This run uses the IHP SG13G2 PDK with a modified .lib file. The gates' delay, capacitance and power values were changed, so the results differ from those of the original IHP SG13G2. The other PDK files (.lef, .gds, wire RC) are unchanged.

--- config.mk ---
export PLATFORM = ihp-sg13g2
export DESIGN_NAME = dcache_ctrl
export DESIGN_NICKNAME = d
export VERILOG_FILES = /design/src/rtl/dcache_ctrl.sv
export SDC_FILE = /design/constraint.sdc
export NUM_CORES = 1
export LEC_CHECK = 0
export CORE_MARGIN = 22
export CORE_UTILIZATION = 58
export DETAILED_ROUTE_END_ITERATION = 12
export DONT_BUFFER_PORTS = 1
export GPL_ROUTABILITY_DRIVEN = 0
export LIB_FILES = /design/modified/sg13g2_stdcell_typ_1p20V_25C.lib
export PLACE_DENSITY = 0.76
export RECOVER_POWER = 100
export SLEW_MARGIN = 20
export SYNTH_ARGS = -nofsm -noshare
export SYNTH_HDL_FRONTEND = slang
export SYNTH_SLANG_ARGS = --single-unit
--- constraint.sdc ---
create_clock -name clk -period 3.4 [get_ports clk]
set_clock_uncertainty 0.05 [all_clocks]
set_input_delay 0.34 -clock clk [delete_from_list [all_inputs] [get_ports clk]]
set_output_delay 0.34 -clock clk [all_outputs]
set_load 0.05 [all_outputs]
--- src/rtl/dcache_ctrl.sv ---
// Direct-mapped, write-back, write-allocate data cache controller.
// One 32-bit word per line. Misses go through EVICT (dirty victim only),
// then FILL, then a single DONE cycle that finishes the load or store.
//
// Backing-memory handshake: mem_rd / mem_wr are a request level. Once
// raised, the request stays high with mem_addr / mem_wdata held stable
// until the cycle mem_ack is sampled high. mem_ack is a one-cycle pulse
// that completes the request; mem_rdata is valid alongside it. At most one
// of mem_rd / mem_wr is high at any time. An ack outside EVICT/FILL is ignored.
module dcache_ctrl #(
  parameter int ADDR_W  = 12,
  parameter int INDEX_W = 4,
  parameter int CNT_W   = 16
) (
  input  logic              clk,
  input  logic              rst_n,
  input  logic [ADDR_W-1:0] cpu_addr,
  input  logic [31:0]       cpu_wdata,
  input  logic              cpu_rd,
  input  logic              cpu_wr,
  output logic [31:0]       cpu_rdata,
  output logic              stall,
  output logic [ADDR_W-1:0] mem_addr,
  output logic [31:0]       mem_wdata,
  output logic              mem_rd,
  output logic              mem_wr,
  input  logic [31:0]       mem_rdata,
  input  logic              mem_ack,
  output logic [CNT_W-1:0]  hit_count,
  output logic [CNT_W-1:0]  miss_count,
  output logic [1:0]        o_dbg_state
);

  localparam int TAG_W = ADDR_W - INDEX_W;
  localparam int LINES = 1 << INDEX_W;

  localparam logic [1:0] S_IDLE  = 2'd0;
  localparam logic [1:0] S_EVICT = 2'd1;
  localparam logic [1:0] S_FILL  = 2'd2;
  localparam logic [1:0] S_DONE  = 2'd3;

  // Control state
  logic [1:0]        r_state;
  logic [LINES-1:0]  r_valid;
  logic [LINES-1:0]  r_dirty;
  logic              r_stall;
  logic              r_mem_rd;
  logic              r_mem_wr;
  logic [ADDR_W-1:0] r_mem_addr;
  logic [31:0]       r_mem_wdata;
  logic [31:0]       r_cpu_rdata;
  logic [CNT_W-1:0]  r_hit_count;
  logic [CNT_W-1:0]  r_miss_count;

  // Copy of the missing request; the core may change its outputs meanwhile
  logic [ADDR_W-1:0] r_lat_addr;
  logic [31:0]       r_lat_wdata;
  logic              r_lat_wr;

  // Line storage without reset; r_valid alone decides whether a line is live
  logic [TAG_W-1:0]  r_tag  [LINES];
  logic [31:0]       r_data [LINES];

  logic [INDEX_W-1:0] w_idx;
  logic [TAG_W-1:0]   w_tag;
  logic [INDEX_W-1:0] w_lat_idx;
  logic [TAG_W-1:0]   w_lat_tag;
  logic               w_req;
  logic               w_hit;
  logic               w_data_we;
  logic               w_tag_we;
  logic [INDEX_W-1:0] w_wr_idx;
  logic [31:0]        w_wr_data;

  assign w_idx     = cpu_addr[INDEX_W-1:0];
  assign w_tag     = cpu_addr[ADDR_W-1:INDEX_W];
  assign w_lat_idx = r_lat_addr[INDEX_W-1:0];
  assign w_lat_tag = r_lat_addr[ADDR_W-1:INDEX_W];
  assign w_req     = cpu_rd | cpu_wr;
  assign w_hit     = r_valid[w_idx] && (r_tag[w_idx] == w_tag);

  assign cpu_rdata   = r_cpu_rdata;
  assign stall       = r_stall;
  assign mem_addr    = r_mem_addr;
  assign mem_wdata   = r_mem_wdata;
  assign mem_rd      = r_mem_rd;
  assign mem_wr      = r_mem_wr;
  assign hit_count   = r_hit_count;
  assign miss_count  = r_miss_count;
  assign o_dbg_state = r_state;

  // Select which line word/tag is written this cycle, if any
  always_comb begin
    w_data_we = 1'b0;
    w_tag_we  = 1'b0;
    w_wr_idx  = w_lat_idx;
    w_wr_data = r_lat_wdata;
    case (r_state)
      S_IDLE: begin
        if (w_req && w_hit && cpu_wr) begin
          w_data_we = 1'b1;
          w_wr_idx  = w_idx;
          w_wr_data = cpu_wdata;
        end
      end
      S_FILL: begin
        if (mem_ack) begin
          w_data_we = 1'b1;
          w_tag_we  = 1'b1;
          w_wr_data = mem_rdata;
        end
      end
      S_DONE: begin
        if (r_lat_wr) begin
          w_data_we = 1'b1;
        end
      end
      default: ;
    endcase
  end

  // Tag and data array writes
  always_ff @(posedge clk) begin
    if (w_data_we) r_data[w_wr_idx] <= w_wr_data;
    if (w_tag_we)  r_tag[w_wr_idx]  <= w_lat_tag;
  end

  // Miss-handling FSM, line status bits, memory requests and counters
  always_ff @(posedge clk or negedge rst_n) begin
    if (!rst_n) begin
      r_state      <= S_IDLE;
      r_valid      <= '0;
      r_dirty      <= '0;
      r_stall      <= 1'b0;
      r_mem_rd     <= 1'b0;
      r_mem_wr     <= 1'b0;
      r_mem_addr   <= '0;
      r_mem_wdata  <= '0;
      r_cpu_rdata  <= '0;
      r_hit_count  <= '0;
      r_miss_count <= '0;
      r_lat_addr   <= '0;
      r_lat_wdata  <= '0;
      r_lat_wr     <= 1'b0;
    end else begin
      case (r_state)
        S_IDLE: begin
          if (w_req) begin
            if (w_hit) begin
              if (r_hit_count != {CNT_W{1'b1}}) r_hit_count <= r_hit_count + CNT_W'(1);
              if (cpu_wr) r_dirty[w_idx] <= 1'b1;
              else        r_cpu_rdata    <= r_data[w_idx];
            end else begin
              if (r_miss_count != {CNT_W{1'b1}}) r_miss_count <= r_miss_count + CNT_W'(1);
              r_lat_addr  <= cpu_addr;
              r_lat_wdata <= cpu_wdata;
              r_lat_wr    <= cpu_wr;
              r_stall     <= 1'b1;
              if (r_valid[w_idx] && r_dirty[w_idx]) begin
                r_state     <= S_EVICT;
                r_mem_wr    <= 1'b1;
                r_mem_addr  <= {r_tag[w_idx], w_idx};
                r_mem_wdata <= r_data[w_idx];
              end else begin
                r_state    <= S_FILL;
                r_mem_rd   <= 1'b1;
                r_mem_addr <= cpu_addr;
              end
            end
          end
        end
        S_EVICT: begin
          if (mem_ack) begin
            r_mem_wr   <= 1'b0;
            r_mem_rd   <= 1'b1;
            r_mem_addr <= r_lat_addr;
            r_state    <= S_FILL;
          end
        end
        S_FILL: begin
          if (mem_ack) begin
            r_mem_rd           <= 1'b0;
            r_valid[w_lat_idx] <= 1'b1;
            r_dirty[w_lat_idx] <= 1'b0;
            r_state            <= S_DONE;
          end
        end
        S_DONE: begin
          if (r_lat_wr) r_dirty[w_lat_idx] <= 1'b1;
          else          r_cpu_rdata        <= r_data[w_lat_idx];
          r_stall <= 1'b0;
          r_state <= S_IDLE;
        end
        default: r_state <= S_IDLE;
      endcase
    end
  end

endmodule

--- ihp-sg13g2_excerpts/config.mk ---
# Some lines of ihp-sg13g2/config.mk
# A value set with ?= is a default, which the design's own settings replace.
export DONT_USE_CELLS += \
sg13g2_lgcp_1 \
sg13g2_sighold \
sg13g2_slgcp_1 \
sg13g2_dfrbp_2
export IO_PLACER_V ?= Metal2
export IO_PLACER_H ?= Metal3
export CORE_MARGIN ?= 17.5
export PLACE_DENSITY ?= 0.65
export MIN_ROUTING_LAYER    ?= Metal2
export MAX_ROUTING_LAYER    ?= Metal5
--- ihp-sg13g2_excerpts/tech.lef ---
# Some lines of ihp-sg13g2/lef/sg13g2_tech.lef
LAYER Metal1
  TYPE ROUTING ;
  DIRECTION HORIZONTAL ;
  PITCH 0.42 ;
  WIDTH 0.16 ;
END Metal1
LAYER Metal2
  TYPE ROUTING ;
  DIRECTION VERTICAL ;
  PITCH 0.48 ;
  WIDTH 0.20 ;
END Metal2
LAYER Metal3
  TYPE ROUTING ;
  DIRECTION HORIZONTAL ;
  PITCH 0.42 ;
  WIDTH 0.20 ;
END Metal3
LAYER Metal4
  TYPE ROUTING ;
  DIRECTION VERTICAL ;
  PITCH 0.48 ;
  WIDTH 0.20 ;
END Metal4
LAYER Metal5
  TYPE ROUTING ;
  DIRECTION HORIZONTAL ;
  PITCH 0.42 ;
  WIDTH 0.20 ;
END Metal5
# Some lines of ihp-sg13g2/lef/sg13g2_stdcell.lef
SITE CoreSite
  CLASS CORE ;
  SIZE 0.48 BY 3.78 ;
END CoreSite
--- ihp-sg13g2_excerpts/setRC.tcl ---
# Some lines of ihp-sg13g2/setRC.tcl
# kohm/um and pF/um, for estimates until the routed wires are extracted.
set_layer_rc -layer Metal2 -resistance 2.53519E-03 -capacitance 1.69121E-04
set_layer_rc -layer Metal3 -resistance 1.54329E-03 -capacitance 1.82832E-04
set_layer_rc -layer Metal4 -resistance 6.31424E-04 -capacitance 1.66454E-04
set_layer_rc -layer Metal5 -resistance 6.84051E-04 -capacitance 8.57431E-05
set_wire_rc -signal -resistance 2.07259E-03 -capacitance 1.73072E-04
set_wire_rc -clock -resistance 2.48603E-03 -capacitance 1.44812E-04
--- ihp-sg13g2_excerpts/modified/cells.lib ---
/* modified .lib (not the original values) */
/* An excerpt, not the whole library; the values are the modified ones that the flow read. It holds,
   for a selection of cell families, the type with the most instances after synthesis of the first
   run. Some cells of the worst setup path after synthesis of the first run are included. Delay
   tables are given for some arcs of that path, cut to the rows and columns near its slews and
   loads. Of an arc's conditions, only those that set its delay on the path are kept. Further tables
   are examples, with their first few index points only. Other cells, attributes and tables are
   omitted. */
/* /design/modified/sg13g2_stdcell_typ_1p20V_25C.lib (modified) */
library (sg13g2_stdcell_typ_1p20V_25C) {
  delay_model : table_lookup;
  capacitive_load_unit (1,pf);
  leakage_power_unit : "1pW";
  time_unit : "1ns";
  voltage_unit : "1V";
  nom_voltage : 1.2;
  power_lut_template (POWER_7x7ds1) {
    variable_1 : input_transition_time;
    variable_2 : total_output_net_capacitance;
  }
  lu_table_template (TIMING_DELAY_7x7ds1) {
    variable_1 : input_net_transition;
    variable_2 : total_output_net_capacitance;
  }
  power_lut_template (passive_POWER_7x1ds1) {
    variable_1 : input_transition_time;
  }
  cell (sg13g2_a21oi_1) {
    area : 9.072;
    cell_leakage_power : 80.1339;
    pin (Y) {
      direction : "output";
      function : "!((A1*A2)+B1)";
      max_capacitance : 0.3;
      timing () {
        related_pin : "A1";
        timing_sense : negative_unate;
        timing_type : combinational;
        cell_rise (TIMING_DELAY_7x7ds1) {
          index_1 ("0.0186, 0.0966, 0.174");
          index_2 ("0.001, 0.0234");
          values ( \
            "0.0511321, 0.194786", \
            "0.0791861, 0.230167", \
            "0.0945429, 0.259913" \
          );
        }
      }
    }
    pin (A1) {
      direction : "input";
      capacitance : 0.00316462;
      rise_capacitance : 0.00313522;
      fall_capacitance : 0.00319402;
    }
    pin (A2) {
      direction : "input";
      capacitance : 0.00320196;
      rise_capacitance : 0.00325061;
      fall_capacitance : 0.00315332;
    }
    pin (B1) {
      direction : "input";
      capacitance : 0.0030222;
      rise_capacitance : 0.00309624;
      fall_capacitance : 0.00294818;
    }
  }
  cell (sg13g2_and2_1) {
    area : 9.072;
    cell_leakage_power : 82.566;
    pin (X) {
      direction : "output";
      function : "(A*B)";
      max_capacitance : 0.3;
    }
    pin (A) {
      direction : "input";
      capacitance : 0.00241543;
      rise_capacitance : 0.00241715;
      fall_capacitance : 0.0024137;
    }
    pin (B) {
      direction : "input";
      capacitance : 0.00240931;
      rise_capacitance : 0.00246002;
      fall_capacitance : 0.0023586;
    }
  }
  cell (sg13g2_and4_1) {
    area : 14.5152;
    pin (X) {
      direction : "output";
      function : "(A*B*C*D)";
      max_capacitance : 0.3;
      timing () {
        related_pin : "D";
        timing_sense : positive_unate;
        timing_type : combinational;
        cell_rise (TIMING_DELAY_7x7ds1) {
          index_1 ("0.0186, 0.0966, 0.174");
          index_2 ("0.001, 0.0234");
          values ( \
            "0.171793, 0.273693", \
            "0.206171, 0.308543", \
            "0.231421, 0.335079" \
          );
        }
      }
    }
    pin (A) {
      direction : "input";
      capacitance : 0.00225128;
      rise_capacitance : 0.00223858;
      fall_capacitance : 0.00226398;
    }
    pin (B) {
      direction : "input";
      capacitance : 0.002371;
      rise_capacitance : 0.00240375;
      fall_capacitance : 0.00233824;
    }
    pin (C) {
      direction : "input";
      capacitance : 0.00236663;
      rise_capacitance : 0.00240822;
      fall_capacitance : 0.00232504;
    }
    pin (D) {
      direction : "input";
      capacitance : 0.00237419;
      rise_capacitance : 0.00242475;
      fall_capacitance : 0.00232362;
    }
  }
  cell (sg13g2_buf_1) {
    area : 7.2576;
    cell_leakage_power : 77.2219;
    pin (X) {
      direction : "output";
      function : "A";
      max_capacitance : 0.3;
      timing () {
        related_pin : "A";
        timing_sense : positive_unate;
        timing_type : combinational;
        cell_fall (TIMING_DELAY_7x7ds1) {
          index_1 ("0.0186, 0.0966, 0.174");
          index_2 ("0.001, 0.0234, 0.039");
          values ( \
            "0.060603, 0.124075, 0.16419", \
            "0.0983035, 0.163456, 0.203648", \
            "0.121234, 0.187984, 0.2283" \
          );
        }
      }
    }
    pin (A) {
      direction : "input";
      capacitance : 0.00233129;
      rise_capacitance : 0.00236151;
      fall_capacitance : 0.00230107;
    }
  }
  cell (sg13g2_buf_4) {
    area : 14.5152;
    pin (X) {
      direction : "output";
      function : "A";
      max_capacitance : 1.2;
      timing () {
        related_pin : "A";
        timing_sense : positive_unate;
        timing_type : combinational;
        cell_fall (TIMING_DELAY_7x7ds1) {
          index_1 ("0.0186, 0.0966, 0.174");
          index_2 ("0.001, 0.0936");
          values ( \
            "0.0718113, 0.145643", \
            "0.114822, 0.189813", \
            "0.143204, 0.220594" \
          );
        }
      }
    }
    pin (A) {
      direction : "input";
      capacitance : 0.00381321;
      rise_capacitance : 0.00397498;
      fall_capacitance : 0.00365146;
    }
  }
  cell (sg13g2_dfrbpq_1) {
    area : 48.9888;
    cell_leakage_power : 280.784;
    pin (Q) {
      direction : "output";
      function : "IQ";
      max_capacitance : 0.3;
      timing () {
        related_pin : "CLK";
        timing_sense : non_unate;
        timing_type : rising_edge;
        cell_rise (TIMING_DELAY_7x7ds1) {
          index_1 ("0.0186, 0.0966");
          index_2 ("0.039, 0.0648, 0.108");
          values ( \
            "0.500608, 0.636442, 0.862377", \
            "0.572923, 0.708081, 0.934165" \
          );
        }
      }
    }
    pin (CLK) {
      direction : "input";
      capacitance : 0.00246502;
      rise_capacitance : 0.00264272;
      fall_capacitance : 0.00225769;
      internal_power () {
        rise_power (passive_POWER_7x1ds1) {
          index_1 ("0.0186, 0.0966, 0.174");
          values ( \
            "0.0144713, 0.0139653, 0.0139998" \
          );
        }
      }
    }
    pin (D) {
      direction : "input";
      capacitance : 0.00126346;
      rise_capacitance : 0.00125448;
      fall_capacitance : 0.00127245;
    }
    pin (RESET_B) {
      direction : "input";
      capacitance : 0.00452713;
      rise_capacitance : 0.00453597;
      fall_capacitance : 0.00451976;
    }
    ff (IQ,IQN) {
      clear : "RESET_B'";
      clocked_on : "CLK";
      next_state : "D";
    }
  }
  cell (sg13g2_inv_1) {
    area : 5.4432;
    cell_leakage_power : 38.432;
    pin (Y) {
      direction : "output";
      function : "!(A)";
      max_capacitance : 0.3;
      timing () {
        related_pin : "A";
        timing_sense : negative_unate;
        timing_type : combinational;
        cell_rise (TIMING_DELAY_7x7ds1) {
          index_1 ("0.0186, 0.0966, 0.174");
          index_2 ("0.001, 0.0234, 0.039");
          values ( \
            "0.0345487, 0.142627, 0.21527", \
            "0.0669201, 0.213997, 0.289535", \
            "0.0830916, 0.27053, 0.354878" \
          );
        }
      }
    }
    pin (A) {
      direction : "input";
      capacitance : 0.00275275;
      rise_capacitance : 0.00280243;
      fall_capacitance : 0.00270308;
    }
  }
  cell (sg13g2_mux4_1) {
    area : 38.1024;
    cell_leakage_power : 460.325;
    pin (X) {
      direction : "output";
      function : "(A0*(!S0*!S1))+(A1*(S0*!S1))+(A2*(!S0*S1))+(A3*(S0*S1))";
      max_capacitance : 0.3;
      timing () {
        related_pin : "A0";
        timing_sense : positive_unate;
        timing_type : combinational;
        cell_rise (TIMING_DELAY_7x7ds1) {
          index_1 ("0.0186, 0.0966");
          index_2 ("0.001, 0.0234");
          values ( \
            "0.137493, 0.217175", \
            "0.170446, 0.250263" \
          );
        }
      }
      internal_power () {
        related_pin : "S1";
        rise_power (POWER_7x7ds1) {
          index_1 ("0.0186, 0.0966, 0.174");
          index_2 ("0.001, 0.0234");
          values ( \
            "0.0123445, 0.0128412", \
            "0.0128316, 0.0134332", \
            "0.013283, 0.013738" \
          );
        }
      }
    }
    pin (A0) {
      direction : "input";
      capacitance : 0.00244851;
      rise_capacitance : 0.00248677;
      fall_capacitance : 0.00241025;
    }
    pin (A1) {
      direction : "input";
      capacitance : 0.00242857;
      rise_capacitance : 0.00246448;
      fall_capacitance : 0.00239267;
    }
    pin (A2) {
      direction : "input";
      capacitance : 0.00244732;
      rise_capacitance : 0.00248406;
      fall_capacitance : 0.00241058;
    }
    pin (A3) {
      direction : "input";
      capacitance : 0.00250167;
      rise_capacitance : 0.00253738;
      fall_capacitance : 0.00246595;
    }
    pin (S0) {
      direction : "input";
      capacitance : 0.00725893;
      rise_capacitance : 0.00865098;
      fall_capacitance : 0.00586687;
    }
    pin (S1) {
      direction : "input";
      capacitance : 0.00441588;
      rise_capacitance : 0.0044645;
      fall_capacitance : 0.00436726;
    }
  }
  cell (sg13g2_nand2_1) {
    area : 7.2576;
    cell_leakage_power : 44.6851;
    pin (Y) {
      direction : "output";
      function : "!(A*B)";
      max_capacitance : 0.3;
    }
    pin (A) {
      direction : "input";
      capacitance : 0.00219331;
      rise_capacitance : 0.00222501;
      fall_capacitance : 0.00216161;
    }
    pin (B) {
      direction : "input";
      capacitance : 0.00226337;
      rise_capacitance : 0.00235298;
      fall_capacitance : 0.00217375;
    }
  }
  cell (sg13g2_nand4_1) {
    area : 10.8864;
    pin (Y) {
      direction : "output";
      function : "!(A*B*C*D)";
      max_capacitance : 0.3;
      timing () {
        related_pin : "D";
        timing_sense : negative_unate;
        timing_type : combinational;
        cell_rise (TIMING_DELAY_7x7ds1) {
          index_1 ("0.0186, 0.0966");
          index_2 ("0.001, 0.0234, 0.039");
          values ( \
            "0.0584423, 0.171198, 0.246717", \
            "0.115559, 0.246166, 0.322439" \
          );
        }
      }
    }
    pin (A) {
      direction : "input";
      capacitance : 0.00218198;
      rise_capacitance : 0.00220588;
      fall_capacitance : 0.00215808;
    }
    pin (B) {
      direction : "input";
      capacitance : 0.00228786;
      rise_capacitance : 0.0023613;
      fall_capacitance : 0.0022144;
    }
    pin (C) {
      direction : "input";
      capacitance : 0.00230209;
      rise_capacitance : 0.0023852;
      fall_capacitance : 0.00221899;
    }
    pin (D) {
      direction : "input";
      capacitance : 0.0022795;
      rise_capacitance : 0.00237217;
      fall_capacitance : 0.00218684;
    }
  }
  cell (sg13g2_nor2_1) {
    area : 7.2576;
    cell_leakage_power : 53.071;
    pin (Y) {
      direction : "output";
      function : "!(A+B)";
      max_capacitance : 0.3;
      timing () {
        related_pin : "A";
        timing_sense : negative_unate;
        timing_type : combinational;
        cell_rise (TIMING_DELAY_7x7ds1) {
          index_1 ("0.0186, 0.0966, 0.174");
          index_2 ("0.001, 0.0234");
          values ( \
            "0.0612439, 0.252459", \
            "0.0957915, 0.297898", \
            "0.114563, 0.337546" \
          );
        }
      }
    }
    pin (A) {
      direction : "input";
      capacitance : 0.00297987;
      rise_capacitance : 0.00295194;
      fall_capacitance : 0.0030078;
    }
    pin (B) {
      direction : "input";
      capacitance : 0.00286068;
      rise_capacitance : 0.00293291;
      fall_capacitance : 0.00278843;
    }
  }
  cell (sg13g2_o21ai_1) {
    area : 9.072;
    cell_leakage_power : 78.5168;
    pin (Y) {
      direction : "output";
      function : "!((A1+A2)*B1)";
      max_capacitance : 0.3;
      timing () {
        related_pin : "A1";
        timing_sense : negative_unate;
        timing_type : combinational;
        cell_rise (TIMING_DELAY_7x7ds1) {
          index_1 ("0.0186, 0.0966");
          index_2 ("0.001, 0.0234");
          values ( \
            "0.0675099, 0.225863", \
            "0.0963018, 0.258592" \
          );
        }
      }
      internal_power () {
        related_pin : "B1";
        rise_power (POWER_7x7ds1) {
          index_1 ("0.0186, 0.0966");
          index_2 ("0.001, 0.0234");
          values ( \
            "0.00170888, 0.00222709", \
            "0.00155412, 0.00198893" \
          );
        }
      }
    }
    pin (A1) {
      direction : "input";
      capacitance : 0.00354013;
      rise_capacitance : 0.00363739;
      fall_capacitance : 0.00344287;
    }
    pin (A2) {
      direction : "input";
      capacitance : 0.00350763;
      rise_capacitance : 0.00370392;
      fall_capacitance : 0.00331134;
    }
    pin (B1) {
      direction : "input";
      capacitance : 0.00337011;
      rise_capacitance : 0.0034646;
      fall_capacitance : 0.00327562;
    }
  }
  cell (sg13g2_or2_1) {
    area : 9.072;
    cell_leakage_power : 80.4265;
    pin (X) {
      direction : "output";
      function : "(A+B)";
      max_capacitance : 0.3;
      timing () {
        related_pin : "A";
        timing_sense : positive_unate;
        timing_type : combinational;
        cell_rise (TIMING_DELAY_7x7ds1) {
          index_1 ("0.0186, 0.0966, 0.174");
          index_2 ("0.001, 0.0234, 0.039");
          values ( \
            "0.102024, 0.221437, 0.300051", \
            "0.16929, 0.289651, 0.36836", \
            "0.21267, 0.334604, 0.413239" \
          );
        }
      }
    }
    pin (A) {
      direction : "input";
      capacitance : 0.0021725;
      rise_capacitance : 0.00216418;
      fall_capacitance : 0.00218081;
    }
    pin (B) {
      direction : "input";
      capacitance : 0.00202147;
      rise_capacitance : 0.00206708;
      fall_capacitance : 0.00197584;
    }
  }
  cell (sg13g2_tiehi) {
    area : 7.2576;
    cell_leakage_power : 55.7435;
    pin (L_HI) {
      direction : "output";
      function : "1";
    }
  }
  cell (sg13g2_xnor2_1) {
    area : 14.5152;
    cell_leakage_power : 118.808;
    pin (Y) {
      direction : "output";
      function : "!(A^B)";
      max_capacitance : 0.3;
      timing () {
        related_pin : "B";
        timing_sense : positive_unate;
        timing_type : combinational;
        when : "A";
        cell_rise (TIMING_DELAY_7x7ds1) {
          index_1 ("0.0966, 0.174");
          index_2 ("0.001, 0.0234");
          values ( \
            "0.144477, 0.242873", \
            "0.175218, 0.274902" \
          );
        }
      }
    }
    pin (A) {
      direction : "input";
      capacitance : 0.00432878;
      rise_capacitance : 0.00435433;
      fall_capacitance : 0.00430322;
    }
    pin (B) {
      direction : "input";
      capacitance : 0.003918;
      rise_capacitance : 0.0039344;
      fall_capacitance : 0.0039016;
    }
  }
}
(results with the modified .lib)
# --- Use of the excerpt's cells after synthesis of the first run ---
synth_cells_by_type:
  columns: ["cell", "count", "total_area_um2"]
  rows:
  - ["dfrbpq_1", 830, 40660.7]
  - ["mux4_1", 354, 13488.2]
  - ["o21ai_1", 314, 2848.6]
  - ["nor2_1", 310, 2249.9]
  - ["nand2_1", 300, 2177.3]
  - ["a21oi_1", 210, 1905.1]
  - ["buf_1", 175, 1270.1]
  - ["inv_1", 61, 332.0]
  - ["and2_1", 49, 444.5]
  - ["buf_4", 40, 580.6]
  - ["xnor2_1", 27, 391.9]
  - ["or2_1", 22, 199.6]
  - ["nand4_1", 13, 141.5]
  - ["and4_1", 10, 145.2]
  - ["tiehi", 1, 7.3]
  - ["types not in the excerpt (23)", 732, 11246.8]
  - ["total", 3448, 78089.3]

# --- Slew, load and delay along the worst setup path after synthesis of the first run ---
# OpenSTA, ideal clock, no wires.
synth_path_start:
  path_kind: "reg-to-reg"
  launch_clk_at_ns: 0.0000
synth_arcs:
  columns: ["cell", "arc", "edge_in_out", "input_transition_ns", "fanout", "output_load_pF", "arc_delay_ns", "out_arrival_ns"]
  rows:
  - ["dfrbpq_1", "CLK to Q", "rise to rise", 0.0000, 4, 0.0590, 0.5887, 0.5887]
  - ["and2_1", "A to X", "rise to rise", 0.4644, 1, 0.0027, 0.2124, 0.8011]
  - ["buf_2", "A to X", "rise to rise", 0.0504, 4, 0.0094, 0.0969, 0.8980]
  - ["and4_1", "C to X", "rise to rise", 0.0374, 1, 0.0024, 0.1815, 1.0795]
  - ["buf_1", "A to X", "rise to rise", 0.0590, 3, 0.0072, 0.0980, 1.1775]
  - ["and3_1", "C to X", "rise to rise", 0.0468, 1, 0.0024, 0.1452, 1.3227]
  - ["buf_1", "A to X", "rise to rise", 0.0538, 3, 0.0072, 0.0956, 1.4183]
  - ["and4_1", "D to X", "rise to rise", 0.0469, 2, 0.0048, 0.2017, 1.6200]
  - ["and2_1", "B to X", "rise to rise", 0.0707, 1, 0.0024, 0.1178, 1.7377]
  - ["buf_1", "A to X", "rise to rise", 0.0482, 3, 0.0072, 0.0927, 1.8304]
  - ["and3_1", "C to X", "rise to rise", 0.0464, 1, 0.0024, 0.1450, 1.9754]
  - ["buf_1", "A to X", "rise to rise", 0.0538, 3, 0.0073, 0.0956, 2.0710]
  - ["nand3_1", "C to Y", "rise to fall", 0.0469, 1, 0.0023, 0.1274, 2.1984]
  - ["buf_1", "A to X", "fall to fall", 0.1734, 3, 0.0080, 0.1420, 2.3404]
  - ["buf_4", "A to X", "fall to fall", 0.0456, 10, 0.0218, 0.1034, 2.4437]
  - ["nand4_1", "D to Y", "fall to rise", 0.0372, 1, 0.0039, 0.0874, 2.5311]
  - ["xnor2_1", "B to Y", "rise to rise", 0.1544, 1, 0.0012, 0.1686, 2.6997]
synth_capture:
  t_arrival_ns: 2.6997
  required_time_ns: 3.0635
  path_slack_ns: 0.3638

(results with the modified .lib)
==> results.tsv, run 1 <==
metric	value	unit
Total Routing Usage GR	12.5	%
top-area cell type share of the netlist area	52.1	%
peak supply drop	13.0	mV
CTS tree	done	
most frequent cells in the layout	dfrbpq_1 (830), tiehi (640), mux4_1 (354), mux2_1 (354), buf_1 (317)	
Yosys Warn Count	1	
post-detail-place hpwl	118000	um
Via Count	29500	
DRT Pass-1 Iters	5	
endpoints failing setup	0	
initial core utilization	58.7	%
Rows	96	
via density per instance	6.72	
pwr/cell area	572	nW/um^2
max-fanout violation count	3	
area grow syn2layout	15.7	%
fin crit share	93.7	%
CP max FO	8	
Main synth FF type	dfrbpq_1	
IO Pins	194	
Final Hold Viols	0	
port bufs	0	
CP Launch Type	flip-flop	
cells after synthesis	3448	
# fillers	5632	
Final Net Count	4459	
HP Start	cpu_wdata[31]	
Mapped Area	78100	um^2
CTS buffer count	121	
largest net degree at the start of global routing	191	
worst-margin pin slew	0.702	ns
die width	411	um
Yosys reg bits	830	
tap cells	0	
Die Area	169000	um^2
# diodes	0	
initial DRC count	1733	
clock slew at reported path FFs	0.03	ns
die height	411	um
H-Tree Depth	4	
layout cell share with drive strength beyond 1	8.12	%
Max clock buf depth	3	
CTS Sinks	830	
post-layout minimum cycle time	3.19	ns
commonest non-fill, non-tap cell in the layout	dfrbpq_1	
latest clock arrival within the worst-skew pair	0.43	ns
RSZ-0062 raised after global routing	no	
Pint	41.8	mW
Comb power frac	26.5	%
Switch Pwr	9.90	mW
part of the power in registers	51.8	%
Final Cell Area	90300	um^2
Slew Limit Fails	0	
Inst Count DP	4206	
placed cell areas	84300	um^2
Multi-input gate area	32600	um^2
Distinct cells, synth	38	
switch share	19.2	%
first-pass GRT wire length	244000	um
Worst Setup End Kind	flip-flop	
worst hold stages	2	
vias in the first global route	30100	
failing checks	fanout limit	
Residual DRC	0	
fmax	0.314	GHz
Reg2Reg Depth	12	
Layout Utilization	67.9	%
Max-slew headroom	72.0	%
Synth area leader	dfrbpq_1	
Static Leak	2940	nW
Synth Area per Inst	22.6	um^2
fin cells	4385	
hold endpoint	r_lat_wdata[31]$_DFFE_PN0P_	
FF+latch area	40700	um^2
top cells by area, synth	dfrbpq_1 (52%), mux4_1 (17%), mux2_1 (8.2%)	
R2R Path Start	r_tag[13][1]$_DFFE_PP_	
Routed Antenna Nets	0	
final WL	167000	um
worst r2r dst	cpu_rdata[15]$_DFFE_PN0P_	
Seq/Total Area, Yosys	52.1	%
drt wl/cell	38.0	um
setup TNS	0	ns
Required @ worst endpoint	3.45	ns
Clock power frac	21.8	%
outcome	complete, but fails checks	
CTS root buf	buf_16	
max_cap viols	0	
CP Class	reg -> reg	
GRT Residual Overflow	0	
HP Class	in -> reg	
Critical Path AT	3.24	ns
core box area	133000	um^2
reg2reg setup slack	0.21	ns
initial antenna violation count	0	
## worst max-delay path, stage by stage (launching register included)
cell      delay, ns
dfrbpq_1       0.34
mux4_1         0.21
a22oi_1        0.12
nand2_1        0.18
xnor2_1        0.33
and4_1         0.33
buf_1          0.13
nand4_1        0.23
nand2_1        0.28
buf_8          0.21
buf_8          0.12
nor2_1         0.07
nor3_1         0.25
## metrics by stage
stage / setup WS, ns / total power, mW / hold slack, ns
final: 0.213 / 51.7 / 0.0737
after global placement: -0.117 / 40.2 / 0.404
after detailed placement: -0.172 / 40.5 / 0.410
after global routing: 0.00354 / 53.1 / 0.0174
after floorplan: 0.364 / 37.5 / 0.402
after CTS: 0.198 / 51.8 / 0.0129
## logic make-up after synthesis
| kind of cell | after synthesis | synth area share [%] |
|---|---|---|
| flip-flops | 830 | 52.1 |
| AND/OR/NAND/NOR | 825 | 8.38 |
| multiplexers | 708 | 25.5 |
| AO/OA/AOI/OAI | 589 | 7.20 |
| buffers and inverters | 458 | 6.15 |
| XOR/XNOR | 37 | 0.688 |
| other | 1 | 0.00929 |
## worst max path at each step
stage	start	end	slack, ns
after detailed placement	cpu_addr[0]	r_data[15][20]$_DFFE_PP_	-0.17
after CTS	hit_count[3]$_DFFE_PN0P_	hit_count[8]$_DFFE_PN0P_	0.20
after floorplan	miss_count[0]$_DFFE_PN0P_	miss_count[13]$_DFFE_PN0P_	0.36
final	r_tag[13][1]$_DFFE_PP_	cpu_rdata[15]$_DFFE_PN0P_	0.21
after global placement	cpu_addr[0]	r_data[15][20]$_DFFE_PP_	-0.12
after global routing	cpu_addr[1]	r_data[6][26]$_DFFE_PP_	0.004
## per-layer routing
metal	wire [um]	track usage [%]	vias to the layer above	part of all wire, %
Metal5	151	0.0279	-	0.091
Metal4	5020	0.171	10	3.0
Metal3	75800	20.6	757	46
Metal2	85600	30.0	14000	51
Metal1	-	-	14700	-
## layout make-up
type                    count  share of cell area, %
clock buffers             129                   6.48
clock inverters             1                0.00803
inverters                  63                  0.382
multi-input cells        2159                   36.1
flip-flops and latches    830                   45.0
tie cells                 640                   5.14
repair buffers            563                   6.88
## power groups by stage
stage	Combinational, mW	Sequential, mW	Clock [mW]
final	13.7	26.8	11.2
after global routing	14.5	27.1	11.6
after CTS	13.8	26.8	11.2
after detailed placement	13.6	26.9	0
after global placement	13.4	26.8	0
after floorplan	11.3	26.2	0
## cells in the mapped netlist (all sizes together) (4+ instances only)
master	n
o21ai	314
a221oi	34
xor2	10
nand3	16
a21o	4
nand2b	18
buf	395
and2	49
nor2	312
a22oi	18
and4	10
and3	7
xnor2	27
dfrbpq	830
mux2	354
mux4	354
nor3	57
nand4	13
nor4	11
or2	22
inv	63
nand2	301
nor2b	8
a21oi	219
## state kept, by name, indices dropped and copies added, names as in the netlist, 2 cells and up
signal,flops
r_data,512
r_tag,128
cpu_rdata,32
mem_wdata,32
r_lat_wdata,32
hit_count,16
miss_count,16
r_dirty,16
r_valid,16
mem_addr,12
r_lat_addr,12
o_dbg_state,2
## repair_timing
item | CTS | global route
hold buffers | 39 | 0
endpoints found under the setup margin | 0 | 685
endpoints found under the hold margin | 39 | 0
resized for setup | 0 | 15
setup buffers | 0 | 8
(Power assumes the default switching activity.)
==> run 2: changes to the inputs <==
BUFFER_PORTS_ARGS = -buffer_cell sg13g2_buf_2   (was default)
DONT_BUFFER_PORTS = default   (was 1)
HOLD_SLACK_MARGIN = 0.12   (was default)
PLACE_DENSITY = 0.78   (was 0.76)
(results with the modified .lib)
==> results.tsv, run 2 (same netlist as run 1, synthesis figures left out) <==
metric	value	unit	change
outcome	complete, but fails checks		unchanged
failing checks	fanout limit		unchanged
H-Tree Depth	4		unchanged
max reg flops	512		unchanged
layout cell share with drive strength beyond 1	9.78	%	was 8.12%
Required @ worst endpoint	3.49	ns	was 3.45 ns
placed cell areas	87300	um^2	was 84300 um^2
worst-margin pin slew	0.693	ns	was 0.702 ns
Final Net Count	4756		was 4459
Critical Path AT	3.34	ns	was 3.24 ns
Reg2Reg Depth	13		was 12
R2R Path Start	r_tag[2][6]$_DFFE_PP_		was r_tag[13][1]$_DFFE_PP_
Max clock buf depth	3		unchanged
RSZ-0062 raised after global routing	no		unchanged
WHS	0.300	ns	was 0.0737 ns
beginning of the critical path	r_tag[2][6]$_DFFE_PP_		was r_tag[13][1]$_DFFE_PP_
CTS root buf	buf_16		unchanged
max-fanout violation count	1		was 3
Die Area	169000	um^2	unchanged
DRT Pass-1 Iters	5		unchanged
CP Class	reg -> reg		unchanged
via density per instance	6.59		was 6.72
initial DRC count	1753		was 1733
Total Routing Usage GR	12.5	%	about the same
first-pass GRT wire length	246000	um	was 244000 um
Rows	96		unchanged
max_cap viols	0		unchanged
critical path endpoint	cpu_rdata[1]$_DFFE_PN0P_		was cpu_rdata[15]$_DFFE_PN0P_
post-layout minimum cycle time	3.25	ns	was 3.19 ns
die height	411	um	unchanged
Final Hold Viols	0		unchanged
CTS tree	done		unchanged
CTS Sinks	830		unchanged
peak supply drop	17.1	mV	was 13.0 mV
# diodes	0		unchanged
worst r2r dst	cpu_rdata[1]$_DFFE_PN0P_		was cpu_rdata[15]$_DFFE_PN0P_
die width	411	um	unchanged
Final Cell Area	92900	um^2	was 90300 um^2
initial core utilization	58.7	%	unchanged
endpoints failing setup	0		unchanged
Max-slew headroom	72.4	%	was 72.0%
core box area	133000	um^2	unchanged
IO Pins	194		unchanged
GRT Residual Overflow	0		unchanged
Residual DRC	0		unchanged
clock slew at reported path FFs	0.03	ns	about the same
commonest non-fill, non-tap cell in the layout	dfrbpq_1		unchanged
initial antenna violation count	1		was 0
latest clock arrival within the worst-skew pair	0.43	ns	about the same
largest net degree at the start of global routing	17		was 191
reg2reg setup slack	0.15	ns	was 0.21 ns
Top reg by flops	r_data		unchanged
biggest regs	r_data (512), r_tag (128)		unchanged
CP max FO	4		was 8
Via Count	30900		was 29.5k
CP Launch Type	flip-flop		unchanged
Routed Antenna Nets	0		unchanged
HP Class	in -> reg		unchanged
Worst Setup End Kind	flip-flop		unchanged
CTS buffer count	121		unchanged
area grow syn2layout	18.9	%	was 15.7%
final WL	167000	um	about the same
vias in the first global route	31400		was 30.1k
total power	52.1	mW	was 51.7 mW
pwr/cell area	561	nW/um^2	was 572 nW/um^2
drt wl/cell	35.7	um	was 38.0 um
Static Leak	2800	nW	was 2940 nW
most frequent cells in the layout	dfrbpq_1 (830), tiehi (640), buf_1 (509)		was dfrbpq_1 (830), tiehi (640), mux4_1 (354), mux2_1 (354), buf_1 (317)
fmax	0.308	GHz	was 0.314 GHz
post-detail-place hpwl	127000	um	was 118000 um
fin crit share	95.6	%	was 93.7%
Slew Limit Fails	0		unchanged
port bufs	193		was 0
tap cells	0		unchanged
[run 2: cell count changes in the layout (fill, tap and decap cells not counted), moves of 3 or more]
| cell | previous run | this run |
|---|---|---|
| nand2_2 | 4 | 1 |
| buf_2 | 85 | 180 |
| buf_16 | 134 | 138 |
| buf_8 | 64 | 67 |
| buf_1 | 317 | 509 |
| nand2_1 | 297 | 300 |
[run 2: metal layers]
layer	track usage (%)	wire length (um)	vias to the layer above	part of all wire, %
Metal2	30.6	85500	14600	51
Metal5	0.0139	183	-	0.11
Metal1	-	-	15300	-
Metal3	20.0	74300	943	44
Metal4	0.494	7080	12	4.2
[run 2: cell type report]
type	instances	area [um^2]
Clock buffer	129	5850
Clock inverter	1	7.26
Fill cell	5559	40200
Inverter	63	347
Multi-Input combinational cell	2159	32600
Sequential cell	830	40700
Tie cell	640	4640
Timing Repair Buffer	860	8770
[run 2: worst min-delay path by stage]
stage,startpoint,end,cells after the start
3_3_place_gp,r_dirty[3]$_DFFE_PN0P_,r_dirty[3]$_DFFE_PN0P_,2
5_1_grt,cpu_addr[10],r_lat_addr[10]$_DFFE_PN0P_,3
3_5_place_dp,r_dirty[3]$_DFFE_PN0P_,r_dirty[3]$_DFFE_PN0P_,2
6_report,cpu_addr[10],r_lat_addr[10]$_DFFE_PN0P_,3
4_1_cts,rst_n,mem_addr[9]$_DFFE_PN0P_,1
2_1_floorplan,r_dirty[3]$_DFFE_PN0P_,r_dirty[3]$_DFFE_PN0P_,2
[run 2: metrics by stage]
| step | cells | setup WS (ns) | util, % | TNS, ns |
|---|---|---|---|---|
| after floorplan | 4087 | 0.364 | - | 0 |
| after CTS | 4678 | 0.106 | 70.5 | 0 |
| after global routing | 4682 | 0.00369 | 69.8 | 0 |
| after detailed placement | 4508 | -0.275 | 65.6 | -7.87 |
| after global placement | 4508 | -0.108 | 65.6 | -2.04 |
| final | 4682 | 0.151 | 69.8 | 0 |
[run 2: repair_timing]
action	in CTS	in global routing
hold buffers	40	0
endpoints found under the setup margin	1	36
setup buffers	0	4
resized for setup	1	2
pin swaps	0	5
hold endpoints to repair	40	0
[run 2: where the power goes]
part	internal, mW	switching, mW
registers	24.3	1.70
logic	9.25	5.56
clock network	8.40	2.83
[run 2: worst max-delay path, stage by stage (launching register included)]
cell      delay (ns)
dfrbpq_1        0.35
mux2_1          0.12
mux4_1          0.22
mux2_1          0.21
nor4_2          0.21
and4_2          0.34
buf_1           0.14
nand4_1         0.29
buf_2           0.19
nand2_1         0.17
buf_4           0.26
buf_1           0.14
nor2_1          0.08
nor3_1          0.18
==> run 3: changes to the inputs <==
CORE_ASPECT_RATIO = 0.8   (was default)
(results with the modified .lib)
==> results.tsv, run 3 (same netlist as run 1, synthesis figures left out) <==
metric	value	unit	change
area grow syn2layout	18.0	%	was 18.9%
Critical Path AT	3.47	ns	was 3.34 ns
first-pass GRT wire length	247000	um	was 246000 um
Top reg by flops	r_data		unchanged
CTS Sinks	830		unchanged
via density per instance	6.54		was 6.59
Slew Limit Fails	0		unchanged
Multi-input gate area	32600	um^2	about the same
layout cell share with drive strength beyond 1	7.84	%	was 9.78%
fmax	0.301	GHz	was 0.308 GHz
initial DRC count	1715		was 1753
outcome	complete, but fails checks		unchanged
Die Area	169000	um^2	about the same
Crit-path slowest cell	and4_1		was dfrbpq_1
GRT Residual Overflow	0		unchanged
tap cells	0		unchanged
slowest stage delay, CP	0.33	ns	was 0.35 ns
FF+latch area	40700	um^2	unchanged
pwr/cell area	564	nW/um^2	was 561 nW/um^2
Max clock buf depth	3		unchanged
CTS tree	done		unchanged
Required @ worst endpoint	3.55	ns	was 3.49 ns
post-layout minimum cycle time	3.32	ns	was 3.25 ns
largest net degree at the start of global routing	17		unchanged
CP max FO	8		was 4
endpoints failing setup	0		unchanged
pre-CTS WS	-0.372	ns	was -0.275 ns
final WL	167000	um	about the same
port bufs	193		unchanged
CTS root buf	buf_16		unchanged
CP Launch Type	input port		was flip-flop
max_cap viols	0		unchanged
# fillers	5622		was 5559
biggest regs	r_data (512), r_tag (128)		unchanged
DR WL Metal3	77800	um	was 74300 um
core box area	133000	um^2	about the same
Routed Antenna Nets	0		unchanged
final setup margin	0.0761	ns	was 0.151 ns
Static Leak	2840	nW	was 2800 nW
Final Net Count	4766		was 4756
max reg flops	512		unchanged
fin crit share	97.8	%	was 95.6%
peak supply drop	10.6	mV	was 17.1 mV
die width	454	um	was 411 um
fin cells	4693		was 4682
CP most frequent cell	buf_1		
DRT Pass-1 Iters	5		unchanged
Via Count	30700		was 30.9k
Rows	86		was 96
wl on Metal2	83000	um	was 85500 um
clock slew at reported path FFs	0.03	ns	about the same
vias in the first global route	31500		was 31.4k
die height	372	um	was 411 um
commonest non-fill, non-tap cell in the layout	dfrbpq_1		unchanged
Worst Setup End Kind	flip-flop		unchanged
post-detail-place hpwl	128000	um	was 127000 um
most frequent cells in the layout	dfrbpq_1 (830), tiehi (640), buf_1 (607)		was dfrbpq_1 (830), tiehi (640), buf_1 (509)
worst-margin pin slew	1.02	ns	was 0.693 ns
CTS buffer count	121		unchanged
initial core utilization	58.6	%	was 58.7%
routed wl Metal4	6250	um	was 7080 um
max-fanout violation count	1		unchanged
Final Hold Viols	0		unchanged
IO Pins	194		unchanged
drt wl/cell	35.7	um	about the same
initial antenna violation count	1		unchanged
CP Cell Sequence	buf_1 -> buf_16 -> buf_8 -> mux4_1 -> a22oi_1 -> nand2_1 -> xnor2_1 -> buf_2 -> and4_1 -> buf_1 -> buf_1 -> and4_1 -> buf_1 -> buf_2 -> a21oi_1 -> o21ai_1 -> buf_1 -> mux2_1		was mux2_1 -> mux4_1 -> mux2_1 -> nor4_2 -> and4_2 -> buf_1 -> nand4_1 -> buf_2 -> nand2_1 -> buf_4 -> buf_1 -> nor2_1 -> nor3_1
CP Class	in -> reg		was reg -> reg
H-Tree Depth	4		unchanged
Inst Count DP	4519		was 4508
failing checks	fanout limit		unchanged
Total Routing Usage GR	12.5	%	about the same
Max-slew headroom	59.2	%	was 72.4%
latest clock arrival within the worst-skew pair	0.43	ns	about the same
HP Class	in -> reg		unchanged
Residual DRC	0		unchanged
==> run 3: changes by cell type in the layout (fill, tap and decap cells not counted), sizes merged <==
cell,before,now
antennanp,0,1
dlygate4sd2,0,1
buf,948,957
==> run 3: power breakdown <==
part | internal (mW) | switching (mW)
registers | 24.3 | 1.73
logic | 9.08 | 5.57
clock network | 8.40 | 2.84
==> run 3: layout make-up <==
| cell class | instances | area share [%] |
|---|---|---|
| Sequential cell | 830 | 44.1 |
| Inverter | 63 | 0.376 |
| Timing Repair Buffer | 870 | 8.72 |
| Clock inverter | 1 | 0.00787 |
| Multi-Input combinational cell | 2159 | 35.4 |
| Antenna cell | 1 | 0.00591 |
| Tie cell | 640 | 5.04 |
| Clock buffer | 129 | 6.35 |
==> run 3: metrics by stage <==
| stage | area (um^2) | setup TNS (ns) | util (%) | power (mW) | hold WS [ns] |
|---|---|---|---|---|---|
| floorplan | 82700 | 0 | - | 37.5 | 0.402 |
| global placement | 86700 | -3.75 | 65.1 | 40.9 | 0.423 |
| detailed placement | 86700 | -39.07 | 65.1 | 41.2 | 0.441 |
| CTS | 93200 | 0 | 69.9 | 52.5 | 0.194 |
| global route | 92200 | -0.366 | 69.2 | 53.4 | 0.197 |
| finish | 92200 | 0 | 69.2 | 51.9 | 0.277 |
==> run 3: worst paths after layout <==
| path | from | to | slack, ns | cells after the start |
|---|---|---|---|---|
| setup / recovery | cpu_addr[0] | r_data[1][20]$_DFFE_PP_ | 0.08 | 18 |
| hold / removal | cpu_addr[10] | r_lat_addr[10]$_DFFE_PN0P_ | 0.28 | 3 |
| setup reg to reg | r_tag[14][7]$_DFFE_PP_ | r_data[1][20]$_DFFE_PP_ | 0.14 | 15 |
| hold reg to reg | mem_wdata[3]$_DFFE_PN0P_ | mem_wdata[3]$_DFFE_PN0P_ | 0.46 | 1 |
| max in group asynchronous | rst_n | r_dirty[14]$_DFFE_PN0P_ | 1.62 | 4 |
| min in group asynchronous | rst_n | r_dirty[4]$_DFFE_PN0P_ | 0.64 | 2 |
==> run 3: routing by layer <==
layer	GRT usage, %	vias to the layer above	part of all wire (%)
Metal2	29.6	14400	50
Metal5	0.00994	-	0.11
Metal3	21.1	907	47
Metal4	0.381	22	3.7
Metal1	-	15300	-
==> run 3: what timing repair did <==
action,in CTS,in global routing
setup buffers,0,3
hold buffers,40,0
endpoints found under the hold margin,40,0
resized for setup,0,1
setup endpoints to repair,0,54
==> run 3: worst max-delay path, delay by kind of cell <==
family	cells	cell delay (ns)
AO/OA/AOI/OAI	3	0.32
XOR/XNOR	1	0.18
buffers and inverters	9	1.51
multiplexers	2	0.40
AND/OR/NAND/NOR	3	0.72
